File: config.mk
export PLATFORM = ihp-sg13g2
export DESIGN_NAME = vga_ctrl_flat
export DESIGN_NICKNAME = d
export VERILOG_FILES = /design/src/rtl/vga_pkg.sv /design/src/rtl/vga_if.sv /design/src/rtl/vga_delay.sv /design/src/rtl/vga_ctrl.sv /design/src/flat_wrapper.sv
export SDC_FILE = /design/constraint.sdc
export NUM_CORES = 1
export LEC_CHECK = 0
export BUFFER_PORTS_ARGS = -buffer_cell sg13g2_buf_2
export CAP_MARGIN = 20
export CORE_AREA = 18 18 111 114
export DETAILED_ROUTE_END_ITERATION = 7
export DIE_AREA = 0 0 129 132
export GPL_ROUTABILITY_DRIVEN = 0
export GPL_TIMING_DRIVEN = 0
export HOLD_SLACK_MARGIN = 0.08
export PLACE_DENSITY_LB_ADDON = 0.08
export REMOVE_ABC_BUFFERS = 1
export SLEW_MARGIN = 5
export SYNTH_ARGS = -nofsm -noshare
export SYNTH_HDL_FRONTEND = slang
export SYNTH_SLANG_ARGS = --single-unit
File: constraint.sdc
create_clock -name clk -period 2.25 [get_ports clk]
set_clock_uncertainty 0.2 [all_clocks]
set_input_delay 0.225 -clock clk [delete_from_list [all_inputs] [get_ports clk]]
set_output_delay 0.225 -clock clk [all_outputs]
set_load 0.01 [all_outputs]
File: src/rtl/vga_pkg.sv
// Shared raster timing defaults and control-bundle types for the VGA controller
// and the video memory that feeds it.
package vga_pkg;

    localparam int H_DISP_DEF   = 640;
    localparam int H_FP_DEF     = 16;
    localparam int H_SYNC_DEF   = 96;
    localparam int H_BP_DEF     = 48;
    localparam int V_DISP_DEF   = 480;
    localparam int V_FP_DEF     = 10;
    localparam int V_SYNC_DEF   = 2;
    localparam int V_BP_DEF     = 33;
    localparam int DATA_LAT_DEF = 3;

    localparam int HT_DEF = H_DISP_DEF + H_FP_DEF + H_SYNC_DEF + H_BP_DEF;
    localparam int VT_DEF = V_DISP_DEF + V_FP_DEF + V_SYNC_DEF + V_BP_DEF;

    localparam int ADDR_W = 10;
    localparam int RGB_W  = 24;

    // Per-pixel control flags carried alongside the memory read latency.
    typedef struct packed {
        logic act;
        logic hs;
        logic vs;
    } ctl_t;

    localparam int CTL_W = $bits(ctl_t);

    // Blanked, sync-inactive pattern used to flush the delay line.
    localparam ctl_t CTL_RST = '{act: 1'b0, hs: 1'b1, vs: 1'b1};

    // Half-open window test: lo <= cnt < hi.
    function automatic logic in_window(
        input logic [ADDR_W-1:0] cnt,
        input logic [ADDR_W-1:0] lo,
        input logic [ADDR_W-1:0] hi
    );
        return (cnt >= lo) && (cnt < hi);
    endfunction

endpackage

File: src/rtl/vga_if.sv
// Video bus between the raster controller, the video memory and the display port.
interface vga_if;
    import vga_pkg::*;

    logic [ADDR_W-1:0] h_addr;
    logic [ADDR_W-1:0] v_addr;
    logic [RGB_W-1:0]  vga_data;
    logic              hsync;
    logic              vsync;
    logic              valid;
    logic [7:0]        vga_r;
    logic [7:0]        vga_g;
    logic [7:0]        vga_b;
    logic              frame_start;

    modport master (
        output h_addr,
        output v_addr,
        input  vga_data,
        output hsync,
        output vsync,
        output valid,
        output vga_r,
        output vga_g,
        output vga_b,
        output frame_start
    );

    modport slave (
        input  h_addr,
        input  v_addr,
        output vga_data,
        input  hsync,
        input  vsync,
        input  valid,
        input  vga_r,
        input  vga_g,
        input  vga_b,
        input  frame_start
    );

endinterface

File: src/rtl/vga_delay.sv
// Fixed-depth shift register that keeps control flags in step with memory read
// latency; DEPTH=0 is a plain wire.
module vga_delay #(
    parameter int WIDTH = 3,
    parameter int DEPTH = 3
) (
    input  logic             clk,
    input  logic             rst,
    input  logic [WIDTH-1:0] rst_val,
    input  logic [WIDTH-1:0] din,
    output logic [WIDTH-1:0] dout
);

    generate
        if (DEPTH == 0) begin : g_bypass
            logic unused_s;
            assign unused_s = ^{clk, rst, rst_val};
            assign dout     = din;
        end else begin : g_pipe
            logic [WIDTH-1:0] stage_r [DEPTH];

            // Shift flags one stage per clock; reset loads the caller's idle pattern.
            always_ff @(posedge clk) begin
                if (rst) begin
                    for (int i = 0; i < DEPTH; i++) begin
                        stage_r[i] <= rst_val;
                    end
                end else begin
                    stage_r[0] <= din;
                    for (int i = 1; i < DEPTH; i++) begin
                        stage_r[i] <= stage_r[i-1];
                    end
                end
            end

            assign dout = stage_r[DEPTH-1];
        end
    endgenerate

endmodule

File: src/rtl/vga_ctrl.sv
// Raster timing generator: pixel/line counters, active-area addressing and a
// latency-matched output stage pairing sync/valid with returned pixel data.
module vga_ctrl
    import vga_pkg::*;
#(
    parameter int H_DISP   = H_DISP_DEF,
    parameter int H_FP     = H_FP_DEF,
    parameter int H_SYNC   = H_SYNC_DEF,
    parameter int H_BP     = H_BP_DEF,
    parameter int V_DISP   = V_DISP_DEF,
    parameter int V_FP     = V_FP_DEF,
    parameter int V_SYNC   = V_SYNC_DEF,
    parameter int V_BP     = V_BP_DEF,
    parameter int DATA_LAT = DATA_LAT_DEF
) (
    input  logic  clk,
    input  logic  rst,
    vga_if.master bus
);

    localparam int HT = H_DISP + H_FP + H_SYNC + H_BP;
    localparam int VT = V_DISP + V_FP + V_SYNC + V_BP;

    localparam logic [ADDR_W-1:0] H_DISP_C   = ADDR_W'(H_DISP);
    localparam logic [ADDR_W-1:0] H_LAST_C   = ADDR_W'(HT - 1);
    localparam logic [ADDR_W-1:0] HS_START_C = ADDR_W'(H_DISP + H_FP);
    localparam logic [ADDR_W-1:0] HS_END_C   = ADDR_W'(H_DISP + H_FP + H_SYNC);
    localparam logic [ADDR_W-1:0] V_DISP_C   = ADDR_W'(V_DISP);
    localparam logic [ADDR_W-1:0] V_LAST_C   = ADDR_W'(VT - 1);
    localparam logic [ADDR_W-1:0] VS_START_C = ADDR_W'(V_DISP + V_FP);
    localparam logic [ADDR_W-1:0] VS_END_C   = ADDR_W'(V_DISP + V_FP + V_SYNC);

    logic [ADDR_W-1:0] h_cnt_r;
    logic [ADDR_W-1:0] v_cnt_r;
    logic              act_raw_s;
    ctl_t              raw_s;
    ctl_t              dly_s;
    logic [ADDR_W-1:0] h_addr_s;
    logic [ADDR_W-1:0] v_addr_s;
    logic              frame_start_s;
    logic              hsync_r;
    logic              vsync_r;
    logic              valid_r;
    logic [RGB_W-1:0]  rgb_r;

    // Pixel and line counters; the line counter steps only on pixel wrap.
    always_ff @(posedge clk) begin
        if (rst) begin
            h_cnt_r <= {ADDR_W{1'b0}};
            v_cnt_r <= {ADDR_W{1'b0}};
        end else if (h_cnt_r == H_LAST_C) begin
            h_cnt_r <= {ADDR_W{1'b0}};
            if (v_cnt_r == V_LAST_C) begin
                v_cnt_r <= {ADDR_W{1'b0}};
            end else begin
                v_cnt_r <= v_cnt_r + 10'd1;
            end
        end else begin
            h_cnt_r <= h_cnt_r + 10'd1;
        end
    end

    // Decode active area and sync windows from the current counter position.
    always_comb begin
        raw_s     = CTL_RST;
        act_raw_s = (h_cnt_r < H_DISP_C) && (v_cnt_r < V_DISP_C);
        raw_s.act = act_raw_s;
        raw_s.hs  = ~in_window(h_cnt_r, HS_START_C, HS_END_C);
        raw_s.vs  = ~in_window(v_cnt_r, VS_START_C, VS_END_C);
    end

    // Memory addresses and frame marker are undelayed; held at zero during reset.
    always_comb begin
        h_addr_s      = {ADDR_W{1'b0}};
        v_addr_s      = {ADDR_W{1'b0}};
        frame_start_s = 1'b0;
        if (rst) begin
            h_addr_s      = {ADDR_W{1'b0}};
            v_addr_s      = {ADDR_W{1'b0}};
            frame_start_s = 1'b0;
        end else begin
            if (act_raw_s) begin
                h_addr_s = h_cnt_r;
                v_addr_s = v_cnt_r;
            end else begin
                h_addr_s = {ADDR_W{1'b0}};
                v_addr_s = {ADDR_W{1'b0}};
            end
            frame_start_s = (h_cnt_r == 10'd0) && (v_cnt_r == 10'd0);
        end
    end

    vga_delay #(
        .WIDTH (CTL_W),
        .DEPTH (DATA_LAT)
    ) u_delay (
        .clk     (clk),
        .rst     (rst),
        .rst_val (CTL_RST),
        .din     (raw_s),
        .dout    (dly_s)
    );

    // Output register: flags arrive together with the pixel they describe, so
    // vga_data is only sampled when the delayed active flag is set.
    always_ff @(posedge clk) begin
        if (rst) begin
            hsync_r <= 1'b1;
            vsync_r <= 1'b1;
            valid_r <= 1'b0;
            rgb_r   <= 24'h000000;
        end else begin
            hsync_r <= dly_s.hs;
            vsync_r <= dly_s.vs;
            valid_r <= dly_s.act;
            rgb_r   <= dly_s.act ? bus.vga_data : 24'h000000;
        end
    end

    assign bus.h_addr      = h_addr_s;
    assign bus.v_addr      = v_addr_s;
    assign bus.frame_start = frame_start_s;
    assign bus.hsync       = hsync_r;
    assign bus.vsync       = vsync_r;
    assign bus.valid       = valid_r;
    assign bus.vga_r       = rgb_r[23:16];
    assign bus.vga_g       = rgb_r[15:8];
    assign bus.vga_b       = rgb_r[7:0];

endmodule
File: src/flat_wrapper.sv
// flat-port wrapper written by rule: the top's interface ports become plain ports
module vga_ctrl_flat import vga_pkg::*;
#(
    parameter int H_DISP   = H_DISP_DEF,
    parameter int H_FP     = H_FP_DEF,
    parameter int H_SYNC   = H_SYNC_DEF,
    parameter int H_BP     = H_BP_DEF,
    parameter int V_DISP   = V_DISP_DEF,
    parameter int V_FP     = V_FP_DEF,
    parameter int V_SYNC   = V_SYNC_DEF,
    parameter int V_BP     = V_BP_DEF,
    parameter int DATA_LAT = DATA_LAT_DEF
)
  (clk, rst, bus_h_addr, bus_v_addr, bus_vga_data, bus_hsync, bus_vsync, bus_valid, bus_vga_r, bus_vga_g, bus_vga_b, bus_frame_start);
  vga_if bus_i ();
  input  logic clk;
  input  logic rst;
  output wire logic [$bits(bus_i.h_addr)-1:0] bus_h_addr;
  output wire logic [$bits(bus_i.v_addr)-1:0] bus_v_addr;
  input wire logic [$bits(bus_i.vga_data)-1:0] bus_vga_data;
  output wire logic [$bits(bus_i.hsync)-1:0] bus_hsync;
  output wire logic [$bits(bus_i.vsync)-1:0] bus_vsync;
  output wire logic [$bits(bus_i.valid)-1:0] bus_valid;
  output wire logic [$bits(bus_i.vga_r)-1:0] bus_vga_r;
  output wire logic [$bits(bus_i.vga_g)-1:0] bus_vga_g;
  output wire logic [$bits(bus_i.vga_b)-1:0] bus_vga_b;
  output wire logic [$bits(bus_i.frame_start)-1:0] bus_frame_start;
  assign bus_h_addr = bus_i.h_addr;
  assign bus_v_addr = bus_i.v_addr;
  assign bus_i.vga_data = bus_vga_data;
  assign bus_hsync = bus_i.hsync;
  assign bus_vsync = bus_i.vsync;
  assign bus_valid = bus_i.valid;
  assign bus_vga_r = bus_i.vga_r;
  assign bus_vga_g = bus_i.vga_g;
  assign bus_vga_b = bus_i.vga_b;
  assign bus_frame_start = bus_i.frame_start;
  vga_ctrl #(.H_DISP(H_DISP), .H_FP(H_FP), .H_SYNC(H_SYNC), .H_BP(H_BP), .V_DISP(V_DISP), .V_FP(V_FP), .V_SYNC(V_SYNC), .V_BP(V_BP), .DATA_LAT(DATA_LAT)) u_core (.clk(clk), .rst(rst), .bus(bus_i));
endmodule
; Yosys cells after proc, flatten, opt, wreduce, memory -nomap -nowiden
; Memories as Yosys holds them, arrays and structs flattened.
; Index checks and enable logic that the tools add are counted.
[totals]
latchBits = 0
word_cells = 43
out_inout_bits = 48
mem_bits_rw = 9
regBits = 47
memories = 1
romBits = 0
[memory_table]
columns = name, depth, width, read_ports, rd_ports_with_merged_regs, write_ports, line
row1 = u_core.u_delay.g_pipe.stage_r, 3, 3, 3, 0, 3, vga_delay.sv:20  ; logic [WIDTH-1:0] stage_r [DEPTH];
[classes]
div_mod_pow = 0
n_eq_ne = 2
n_reduce_logical = 8
bitwise_logic = 6
n_shift = 0
n_addsub = 2
mux = 12
n_lt_le_gt_ge = 6
mul = 0
[ops]
columns = op, count
row1 = $mux 10, 5
row2 = $add 10x1->10 const B, 2
row3 = $eq 10x10->1 const B, 2
row4 = $logic_not 10->1, 2
row5 = $lt 10x10->1 const B, 2
row6 = $lt 10x9->1 const B, 2
row7 = $ge 10x10->1 const B, 1
row8 = $ge 10x9->1 const B, 1
row9 = $mux 3, 3
row10 = $logic_and 1x1->1, 4
row11 = $mux 1, 4
row12 = $reduce_or 2->1, 2
row13 = $not 1->1, 3
row14 = $or 1x1->1, 3

; Longest topological paths before layout
; Gate-level depths: netlist of the first run.
[logic_depth]
ltp_word = 4
ltp_mapped = 6

; Cells and area by module
; From an unflattened synthesis of the first run, not the netlist that was laid out.
[hier_totals]
cells_unflattened = 242
hier_area_um2 = 4624.9
[modules_own_cells]
columns = mod, n_inst, area_each_um2, cells_per_inst, seq_area_each_um2
row1 = vga_ctrl, 1, 3946.3, 219, 2302.5
row2 = vga_delay, 1, 678.6, 23, 440.9

; Worst setup path after synthesis of the first run
; No wires, ideal clock.
[synth_timing]
path_type = register -> register
startpoint = register u_core.h_cnt_r[0]
endpoint = register u_core.v_cnt_r[4]
n_path_buf = 2
setup_ps = 126
arrival_time_ps = 1015
path_stages_with_launch = 7
path_slack_ps = 909
period_less_slack_ps = 1341
cell_sequence = dfrbpq_1 -> and4_1 -> buf_8 -> nand4_1 -> buf_4 -> or3_1 -> a21oi_1
[synth_via]
elab_chain_cells = 1
[synth_lines]
columns = item, line
row1 = "start, declared", vga_ctrl.sv:33  ; logic [ADDR_W-1:0] h_cnt_r;
row2 = "start signal, assigned", vga_ctrl.sv:49  ; h_cnt_r <= {ADDR_W{1'b0}};
row3 = "start signal, assigned", vga_ctrl.sv:52  ; h_cnt_r <= {ADDR_W{1'b0}};
row4 = "start signal, assigned", vga_ctrl.sv:59  ; h_cnt_r <= h_cnt_r + 10'd1;
row5 = $eq 10x10->1, vga_ctrl.sv:51  ; end else if (h_cnt_r == H_LAST_C) begin
row6 = "end signal, assigned", vga_ctrl.sv:50  ; v_cnt_r <= {ADDR_W{1'b0}};
row7 = "end signal, assigned", vga_ctrl.sv:54  ; v_cnt_r <= {ADDR_W{1'b0}};
row8 = "end signal, assigned", vga_ctrl.sv:56  ; v_cnt_r <= v_cnt_r + 10'd1;
row9 = "end, declared", vga_ctrl.sv:34  ; logic [ADDR_W-1:0] v_cnt_r;
; No other way between the ends.
; A chain may end at the register's enable or synchronous reset.

; Worst setup path after layout of the first run
[layout_timing]
startpoint = input port rst
endpoint = output port bus_v_addr[0]
[layout_via]
elab_chain_cells = 1
[layout_lines]
columns = item, line
row1 = "start, declared", flat_wrapper.sv:17  ; input logic rst;
row2 = $mux 10, vga_ctrl.sv:77  ; if (rst) begin
row3 = "end, declared", flat_wrapper.sv:19  ; output wire logic [$bits(bus_i.v_addr)-1:0] bus_v_addr;
; No other way between the ends.

==> results.yml, run 1 <==
global_route:
  grtUsageTotal_pct: 6.396
  grt_pass1_wl_mm: 12.11
  grt_max_degree: 9
  grt_pass1_vias: 1883
  grt_overflow: 0
  antenna_found_initial: 0
flow_run:
  cap_violations: 0
placement:
  dp_cells: 350
  numPortBuffers: 72
  placed_area_sq_mm: 0.005380
  dp_slack_ns: 0.4662
  place_hpwl_mm: 5.723
sta:
  tightest_slew_ns: 0.2637
  drv_slew: 0
  setup_ws_ns: 0.1786
  hold_violations: 0
  maxSlewHeadroom_pct: 89.48
  clock.fmax_mhz: 482.8
  fanout_violations: 0
  final-setup-viol-count: 0
  period_minus_slack_ns: 2.071
  min_period_over_period_pct: 92.06
  whs_ns: 0.08772
  rsz0062_at_grt: "false"
  setup_tns_ns: 0
synthesis:
  synth_xor_area_share_pct: 3.367
  ys_types: 28
  yosysTopAreaCell: "dfrbpq_1"
  syn_area_sq_mm: 0.004311
  synth.most_common_cell: "dfrbpq_1"
  synthFlopType: "dfrbpq_1"
  syn_area_per_cell_sq_um: 19.87
  ys_ff_latch: 56
  synth_compound_area_share_pct: 3.788
  muxShareOfSynthArea_pct: 0
  synth_commonest_cells: "dfrbpq_1 (56), and2_1 (45), nor2_1 (13)"
  synth-simple-area-share_pct: 25.88
  ys_warn_count: 2
  ys_seq_area_share_pct: 63.64
  netlist.area_leader.share_pct: 63.64
  yosys-top-cells-area: "dfrbpq_1 (64%), and2_1 (9.5%), nor2_1 (2.2%)"
  syn_inst: 217
  synth_comb_area_leader: "simple AND/OR/NAND/NOR gates"
pwr:
  ir_drop_v: 0.003074
  powerDensity_mw_per_mm2: 298.5
  leakage_nw: 211.5
  power.total_mw: 1.777
setup_path:
  rr_worst_depth: 6
  crit_start: "rst"
  crit_arrival_ns: 1.65
  rr_startpoint: "u_core.h_cnt_r[0]"
  r2r-end: "u_core.v_cnt_r[2]"
  worst-setup-path-type: "input port to output port"
  r2r_setup_slack_ns: 0.65
  required_ns: 1.82
  cp-start-kind: "input port"
  crit_path_end_kind: "output port"
  critPathCapture: "bus_v_addr[0]"
  crit_fanout: 8
routing:
  drtIter0Drc: 55
  ant_nets: 0
  dr_total_vias: 1785
  drc: 0
  viasPerCell: 4.624
  drt_wl_total_mm: 7.629
  firstDrtPassIters: 4
  post_drt_wl_per_cell_um: 19.76
die:
  die_area_sq_mm: 0.01703
  chipHeight_um: 132
  fp.dieW_um: 129
  num_io_pins: 74
  row_count: 25
  start_util_pct: 49.24
  taps: 0
  core_sq_mm: 0.008754
layout:
  nFillCells: 426
  antenna_cells: 0
  drive_gt1_share_pct: 22.54
  fin_area_sq_mm: 0.005955
  stdcell_count: 386
  final_nets: 414
  utilization_pct: 68.02
  area_growth_pct: 38.13
clock_network:
  clk_latency_ns: 0.24
  clk_path_buf_depth: 2
  h-tree-depth: 3
  post-cts-setup-buffers: 0
  worst_setup_hold_path_clk_slew_ns: 0.05
  cts_tree: "done"
  numClockSinks: 56
  cts_made_buffers: 9
  cts_root_buf: "buf_4"
status:
  status: "completed"
worst_hold_path:
  min_path_type: "flop to flop"
  min-delay-start: "u_core.u_delay.g_pipe.stage_r[0][4]"
[what timing repair did]
| item | CTS | global route |
|---|---|---|
| setup endpoints to repair | 0 | 15 |
| hold endpoints to repair | 27 | 0 |
| hold buffers | 27 | 0 |
| gates resized for setup | 0 | 2 |
[placed cells by master, fill, tap and decap left out, types with 6 or more instances in the layout]
master	netlist	routed
buf_2	2	74
a21oi_1	9	9
or2_1	6	6
nor2_1	13	13
o21ai_1	9	9
dlygate4sd3_1	0	27
dfrbpq_1	56	56
nand3_1	7	7
tiehi	1	56
nand2_1	7	7
and2_1	45	45
buf_4	1	9
nand4_1	7	7
or3_1	6	6
buf_1	7	15
xor2_1	6	6
[registers in the layout, indices dropped and copies added, names as in the netlist]
| name | count |
|---|---|
| u_core.v_cnt_r | 10 |
| u_core.rgb_r | 24 |
| u_core.bus.hsync | 1 |
| u_core.bus.vsync | 1 |
| u_core.h_cnt_r | 10 |
| u_core.bus.valid | 1 |
| u_core.u_delay.g_pipe.stage_r | 9 |
[cell families (layout without fill, tap and decap cells)]
logic type,count (synthesis),in the layout
flip-flops,56,56
AO/OA/AOI/OAI,18,18
XOR/XNOR,10,10
other,2,57
buffers and inverters,15,129
AND/OR/NAND/NOR,116,116
[report_power, final]
part	total [mW]	switching (mW)	internal (mW)
clock network	0.345	0.198	0.148
registers	1.34	0.00548	1.34
logic	0.0905	0.0380	0.0525
total	1.78	0.241	1.54
[critical path: stages]
cell	delay, ns
dlygate4sd3_1	0.36
buf_2	0.07
buf_1	0.09
buf_1	0.16
nor4_1	0.20
buf_1	0.19
buf_2	0.16
and2_1	0.11
buf_2	0.09
[per-layer routing]
layer   share of wire, %  GRT usage [%]  vias to the layer above  wire length, um
Metal5                 0              0                        -                0
Metal2                62          17.79                      723             4726
Metal1                 -              -                     1048                -
Metal3                37          8.722                       14             2854
Metal4              0.63              0                        0               48
[area by class of cell]
| cell class | count | area, sq um | share of cell area (%) |
|---|---|---|---|
| inverters | 4 | 21.77 | 0.3656 |
| tie cells | 57 | 413.7 | 6.947 |
| flip-flops and latches | 56 | 2743 | 46.07 |
| repair buffers | 116 | 1221 | 20.51 |
| clock buffers | 9 | 130.6 | 2.194 |
| multi-input cells | 144 | 1424 | 23.92 |
[worst min path at each step]
| stage | slack (ns) | endpoint | depth (start not counted) |
|---|---|---|---|
| 6_report | 0.09 | u_core.u_delay.g_pipe.stage_r[0][7] | 1 |
| 5_1_grt | 0.10 | u_core.u_delay.g_pipe.stage_r[0][7] | 1 |
| 4_1_cts | 0.09 | u_core.u_delay.g_pipe.stage_r[0][7] | 1 |
| 3_5_place_dp | 0.05 | u_core.u_delay.g_pipe.stage_r[0][5] | 1 |
| 3_3_place_gp | 0.05 | u_core.u_delay.g_pipe.stage_r[0][8] | 1 |
| 2_1_floorplan | 0.04 | u_core.u_delay.g_pipe.stage_r[0][5] | 1 |
No activity file was read; power rests on OpenSTA's default activity.
==> inputs of run 2 (changes only) <==
CORE_AREA = 18 18 114 117   (was 18 18 111 114)
DIE_AREA = 0 0 132 135   (was 0 0 129 132)
TNS_END_PERCENT = 5   (was not set)
==> results.yml, run 2 (synthesized netlist as in run 1, its figures left out) <==
die:
  core_sq_mm: 0.009027
  start_util_pct: 47.76
  taps: 0
  chipHeight_um: 135
  fp.dieW_um: 132
  row_count: 25
  num_io_pins: 74
  die_area_sq_mm: 0.01782
clock_network:
  cts_tree: "done"
  clk_latency_ns: 0.23
  post-cts-setup-buffers: 0
  clk_path_buf_depth: 2
  cts_root_buf: "buf_4"
  worst_setup_hold_path_clk_slew_ns: 0.05
  ctsResizeCount: 0
  h-tree-depth: 3
  numClockSinks: 56
  cts_made_buffers: 9
sta:
  clock.fmax_mhz: 500.3
  min_period_over_period_pct: 88.84
  maxSlewHeadroom_pct: 88.68
  whs_ns: 0.07547
  setup_ws_ns: 0.2512
  setup_tns_ns: 0
  rsz0062_at_grt: "false"
  hold_violations: 0
  fanout_violations: 0
  period_minus_slack_ns: 1.999
  drv_slew: 0
  tightest_slew_ns: 0.2838
  final-setup-viol-count: 0
setup_path:
  cp-start-kind: "flop"
  crit_arrival_ns: 1.57
  r2r-end: "u_core.v_cnt_r[1]"
  crit_path_end_kind: "output port"
  required_ns: 1.82
  crit_fanout: 8
  rr_startpoint: "u_core.h_cnt_r[0]"
  crit_start: "u_core.v_cnt_r[5]"
  r2r_setup_slack_ns: 0.66
  worst-setup-path-type: "flop to output port"
  rr_worst_depth: 6
placement:
  dp_slack_ns: 0.2327
  dp_cells: 349
  placed_area_sq_mm: 0.005372
  numPortBuffers: 72
  place_hpwl_mm: 5.914
pwr:
  power.total_mw: 1.779
  ir_drop_v: 0.005328
  powerDensity_mw_per_mm2: 300.1
  leakage_nw: 229.0
layout:
  area_growth_pct: 37.50
  final_cell_mix: "buf_2 (72), dfrbpq_1 (56), tiehi (56)"
  final_nets: 412
  antenna_cells: 0
  largest_register: "u_core.rgb_r"
  utilization_pct: 65.67
  reg_top3: "u_core.rgb_r: 24 flops, u_core.h_cnt_r: 10 flops, u_core.v_cnt_r: 10 flops"
  final-seq-area_sq_mm: 0.002743
  drive_gt1_share_pct: 22.14
  nFillCells: 453
  stdcell_count: 384
  mostFrequentLayoutCell: "buf_2"
  largest_reg_flops: 24
  fin_area_sq_mm: 0.005928
  multi_input_area_sq_mm: 0.001424
global_route:
  grtUsageTotal_pct: 6.718
  grt_pass1_vias: 1875
  grt_pass1_wl_mm: 13.08
  grt_overflow: 0
  grt_max_degree: 9
  antenna_found_initial: 0
routing:
  post_drt_wl_per_cell_um: 21.42
  ant_nets: 0
  dr_total_vias: 1803
  firstDrtPassIters: 4
  drtIter0Drc: 44
  drt_wl_total_mm: 8.227
  drc: 0
  viasPerCell: 4.695
worst_hold_path:
  hold_depth: 1
  min_to: "u_core.u_delay.g_pipe.stage_r[0][8]"
  min-delay-start: "u_core.u_delay.g_pipe.stage_r[0][5]"
  min_path_type: "flop to flop"
flow_run:
  cap_violations: 0
status:
  status: "completed"
==> run 2: metal layers <==
| metal | track usage (%) | part of all wire (%) | vias to the layer above | wire [um] |
|---|---|---|---|---|
| Metal1 | - | - | 1048 | - |
| Metal2 | 20.01 | 61 | 733 | 5022 |
| Metal3 | 8.564 | 37 | 17 | 3031 |
| Metal4 | 0 | 2.0 | 5 | 163 |
| Metal5 | 0 | 0.12 | - | 10 |
==> run 2: where the power goes <==
part           switching, mW  internal, mW
Combinational         0.0390        0.0511
Sequential           0.00553          1.34
Clock                  0.200         0.148
==> run 2: worst max-delay path by stage <==
stage / end / slack, ns / cells after the start
after floorplan: bus_h_addr[0] / 0.57 / 3
after global placement: bus_v_addr[1] / -0.23 / 4
after detailed placement: bus_v_addr[1] / 0.23 / 8
after CTS: bus_v_addr[1] / 0.18 / 6
after global routing: bus_v_addr[1] / 0.07 / 6
final: bus_v_addr[1] / 0.25 / 6
==> run 2: critical path, cell delays in order (launching register included) <==
cell	delay, ns
dfrbpq_1	0.25
and4_1	0.14
nor4_1	0.26
buf_1	0.25
buf_1	0.22
and2_1	0.13
buf_2	0.09
==> run 2: layout make-up <==
type	instances	share of cell area, %
Clock buffer	9	2.204
Inverter	4	0.3673
Multi-Input combinational cell	144	24.03
Sequential cell	56	46.28
Tie cell	57	6.979
Timing Repair Buffer	114	20.14
==> run 2: repair_timing <==
item	4_1_cts	5_1_grt
setup endpoints to repair	0	0
hold buffers	26	0
hold endpoints to repair	26	0
==> inputs of run 3 (changes only) <==
--- a/config.mk
+++ b/config.mk
@@ -10,2 +10,3 @@
 export CORE_AREA = 18 18 114 117
+export CTS_BUF_LIST = sg13g2_buf_8 sg13g2_buf_16
 export DETAILED_ROUTE_END_ITERATION = 7
==> constraint.sdc (replaced) <==
create_clock -name clk -period 2.25 [get_ports clk]
set_clock_uncertainty 0.2 [all_clocks]
set_input_delay 0 -clock clk [delete_from_list [all_inputs] [get_ports clk]]
set_output_delay 0 -clock clk [all_outputs]
set_load 0.01 [all_outputs]
==> results.yml, run 3 (synthesized netlist as in run 1, its figures left out) <==
routing:
  drc: 0
  ant_nets: 0
  dr_total_vias: 1800
  post_drt_wl_per_cell_um: 20.81
  viasPerCell: 4.675
  drt_wl_total_mm: 8.011
  firstDrtPassIters: 4
  drtIter0Drc: 40
placement:
  place_hpwl_mm: 5.914
  numPortBuffers: 72
clock_network:
  ctsResizeCount: 0
  h-tree-depth: 3
  clk_latency_ns: 0.17
  clk_path_buf_depth: 2
  cts_tree: "done"
  cts_root_buf: "buf_8"
  cts_made_buffers: 9
  numClockSinks: 56
  worst_setup_hold_path_clk_slew_ns: 0.03
setup_path:
  worst_path_largest_cell_delay_ns: 0.36
  required_ns: 2.05
  crit_path_end_kind: "output port"
  worst-setup-path-type: "input port to output port"
  cp_cell_sequence: "dlygate4sd3_1 > buf_2 > buf_1 > buf_1 > nor4_1 > buf_1 > buf_1 > and2_1 > buf_2"
  crit_slowest_cell: "dlygate4sd3_1"
  crit_fanout: 8
  crit_arrival_ns: 1.69
  r2r_setup_slack_ns: 0.66
  r2r-end: "u_core.v_cnt_r[1]"
  rr_startpoint: "u_core.h_cnt_r[0]"
  cp_common_cell: "buf_1"
  cp-start-kind: "input port"
  rr_worst_depth: 6
pwr:
  powerDensity_mw_per_mm2: 324.2
  p_int_mw: 1.689
  power.total_mw: 1.954
  p_switching_uw: 264.9
  clockPowerShare_pct: 26.4
  pwr-share-seq_pct: 69.0
  switching_share_pct: 13.56
  leakage_nw: 225.5
  ir_drop_v: 0.005293
  combPwrFrac_pct: 4.7
sta:
  final-setup-viol-count: 0
  rsz0062_at_grt: "false"
  period_minus_slack_ns: 1.890
  hold_violations: 0
  maxSlewHeadroom_pct: 88.20
  setup_tns_ns: 0
  clock.fmax_mhz: 529.0
  fanout_violations: 0
  drv_slew: 0
  min_period_over_period_pct: 84.01
  tightest_slew_ns: 0.2958
worst_hold_path:
  hold_depth: 1
  min_path_type: "flop to flop"
  min_to: "u_core.bus.vsync"
  min-delay-start: "u_core.u_delay.g_pipe.stage_r[0][6]"
die:
  core_sq_mm: 0.009027
  die_area_sq_mm: 0.01782
  start_util_pct: 47.76
  fp.dieW_um: 132
  chipHeight_um: 135
  row_count: 25
  taps: 0
  num_io_pins: 74
global_route:
  grt_pass1_wl_mm: 13.00
  grtUsageTotal_pct: 6.586
  antenna_found_initial: 0
  grt_pass1_vias: 1914
  grt_overflow: 0
  grt_max_degree: 9
layout:
  drive_gt1_share_pct: 22.08
  area_growth_pct: 39.77
  mostFrequentLayoutCell: "buf_2"
  utilization_pct: 66.75
  antenna_cells: 0
  largest_reg_flops: 24
  final_cell_mix: "buf_2 (72), dfrbpq_1 (56), tiehi (56)"
  reg_top3: "u_core.rgb_r: 24 flops, u_core.h_cnt_r: 10 flops, u_core.v_cnt_r: 10 flops"
  largest_register: "u_core.rgb_r"
  final_nets: 413
status:
  status: "completed"
flow_run:
  cap_violations: 0
run 3: layout make-up:
type / count / area (sq um)
clock buffer: 9 / 212.3
timing repair buffer: 115 / 1210
multi-input combinational: 144 / 1424
fill: 449 / 3001
inverter: 4 / 21.77
sequential: 56 / 2743
tie: 57 / 413.7
run 3: stage by stage:
stage	instance area, sq um	std cells	hold slack [ns]	setup slack, ns
global placement	5256	333	-0.05029	0.04223
global route	6026	385	0.1003	0.2056
CTS	6026	385	0.08171	0.3009
detailed placement	5372	349	-0.04962	0.6618
finish	6026	385	0.08014	0.3598
floorplan	4603	261	-0.1473	0.6462
run 3: worst max-delay path, delay by kind of cell:
kind	cells	cell delay, ns
buffers and inverters	7	1.24
and+or+nand+nor	2	0.44
run 3: worst max path at each step:
stage	startpoint	endpoint	slack [ns]	cells after the start
3_3_place_gp	u_core.v_cnt_r[5]	u_core.u_delay.g_pipe.stage_r[0][2]	0.04	2
5_1_grt	rst	bus_v_addr[1]	0.21	9
6_report	rst	bus_v_addr[1]	0.36	9
4_1_cts	rst	bus_v_addr[1]	0.30	9
2_1_floorplan	u_core.h_cnt_r[0]	u_core.v_cnt_r[2]	0.65	4
3_5_place_dp	u_core.h_cnt_r[0]	u_core.v_cnt_r[1]	0.66	6
run 3: power groups by stage:
stage	logic (mW)	registers, mW	clock network, mW
global route	0.101	1.35	0.563
detailed placement	0.0614	1.36	0
floorplan	0.0256	1.36	0
CTS	0.0903	1.35	0.533
finish	0.0910	1.35	0.515
global placement	0.0563	1.36	0
run 3: timing repair:
action | in CTS | in global routing
hold buffers | 27 | 0
endpoints found under the hold margin | 36 | 0
setup buffers | 0 | 0
run 3: metal layers:
metal,vias to the layer above,track usage (%),wire length (um)
Metal1,1049,-,-
Metal2,738,19.19,4869
Metal3,13,8.703,3064
Metal4,0,0,76
Metal5,-,0,0
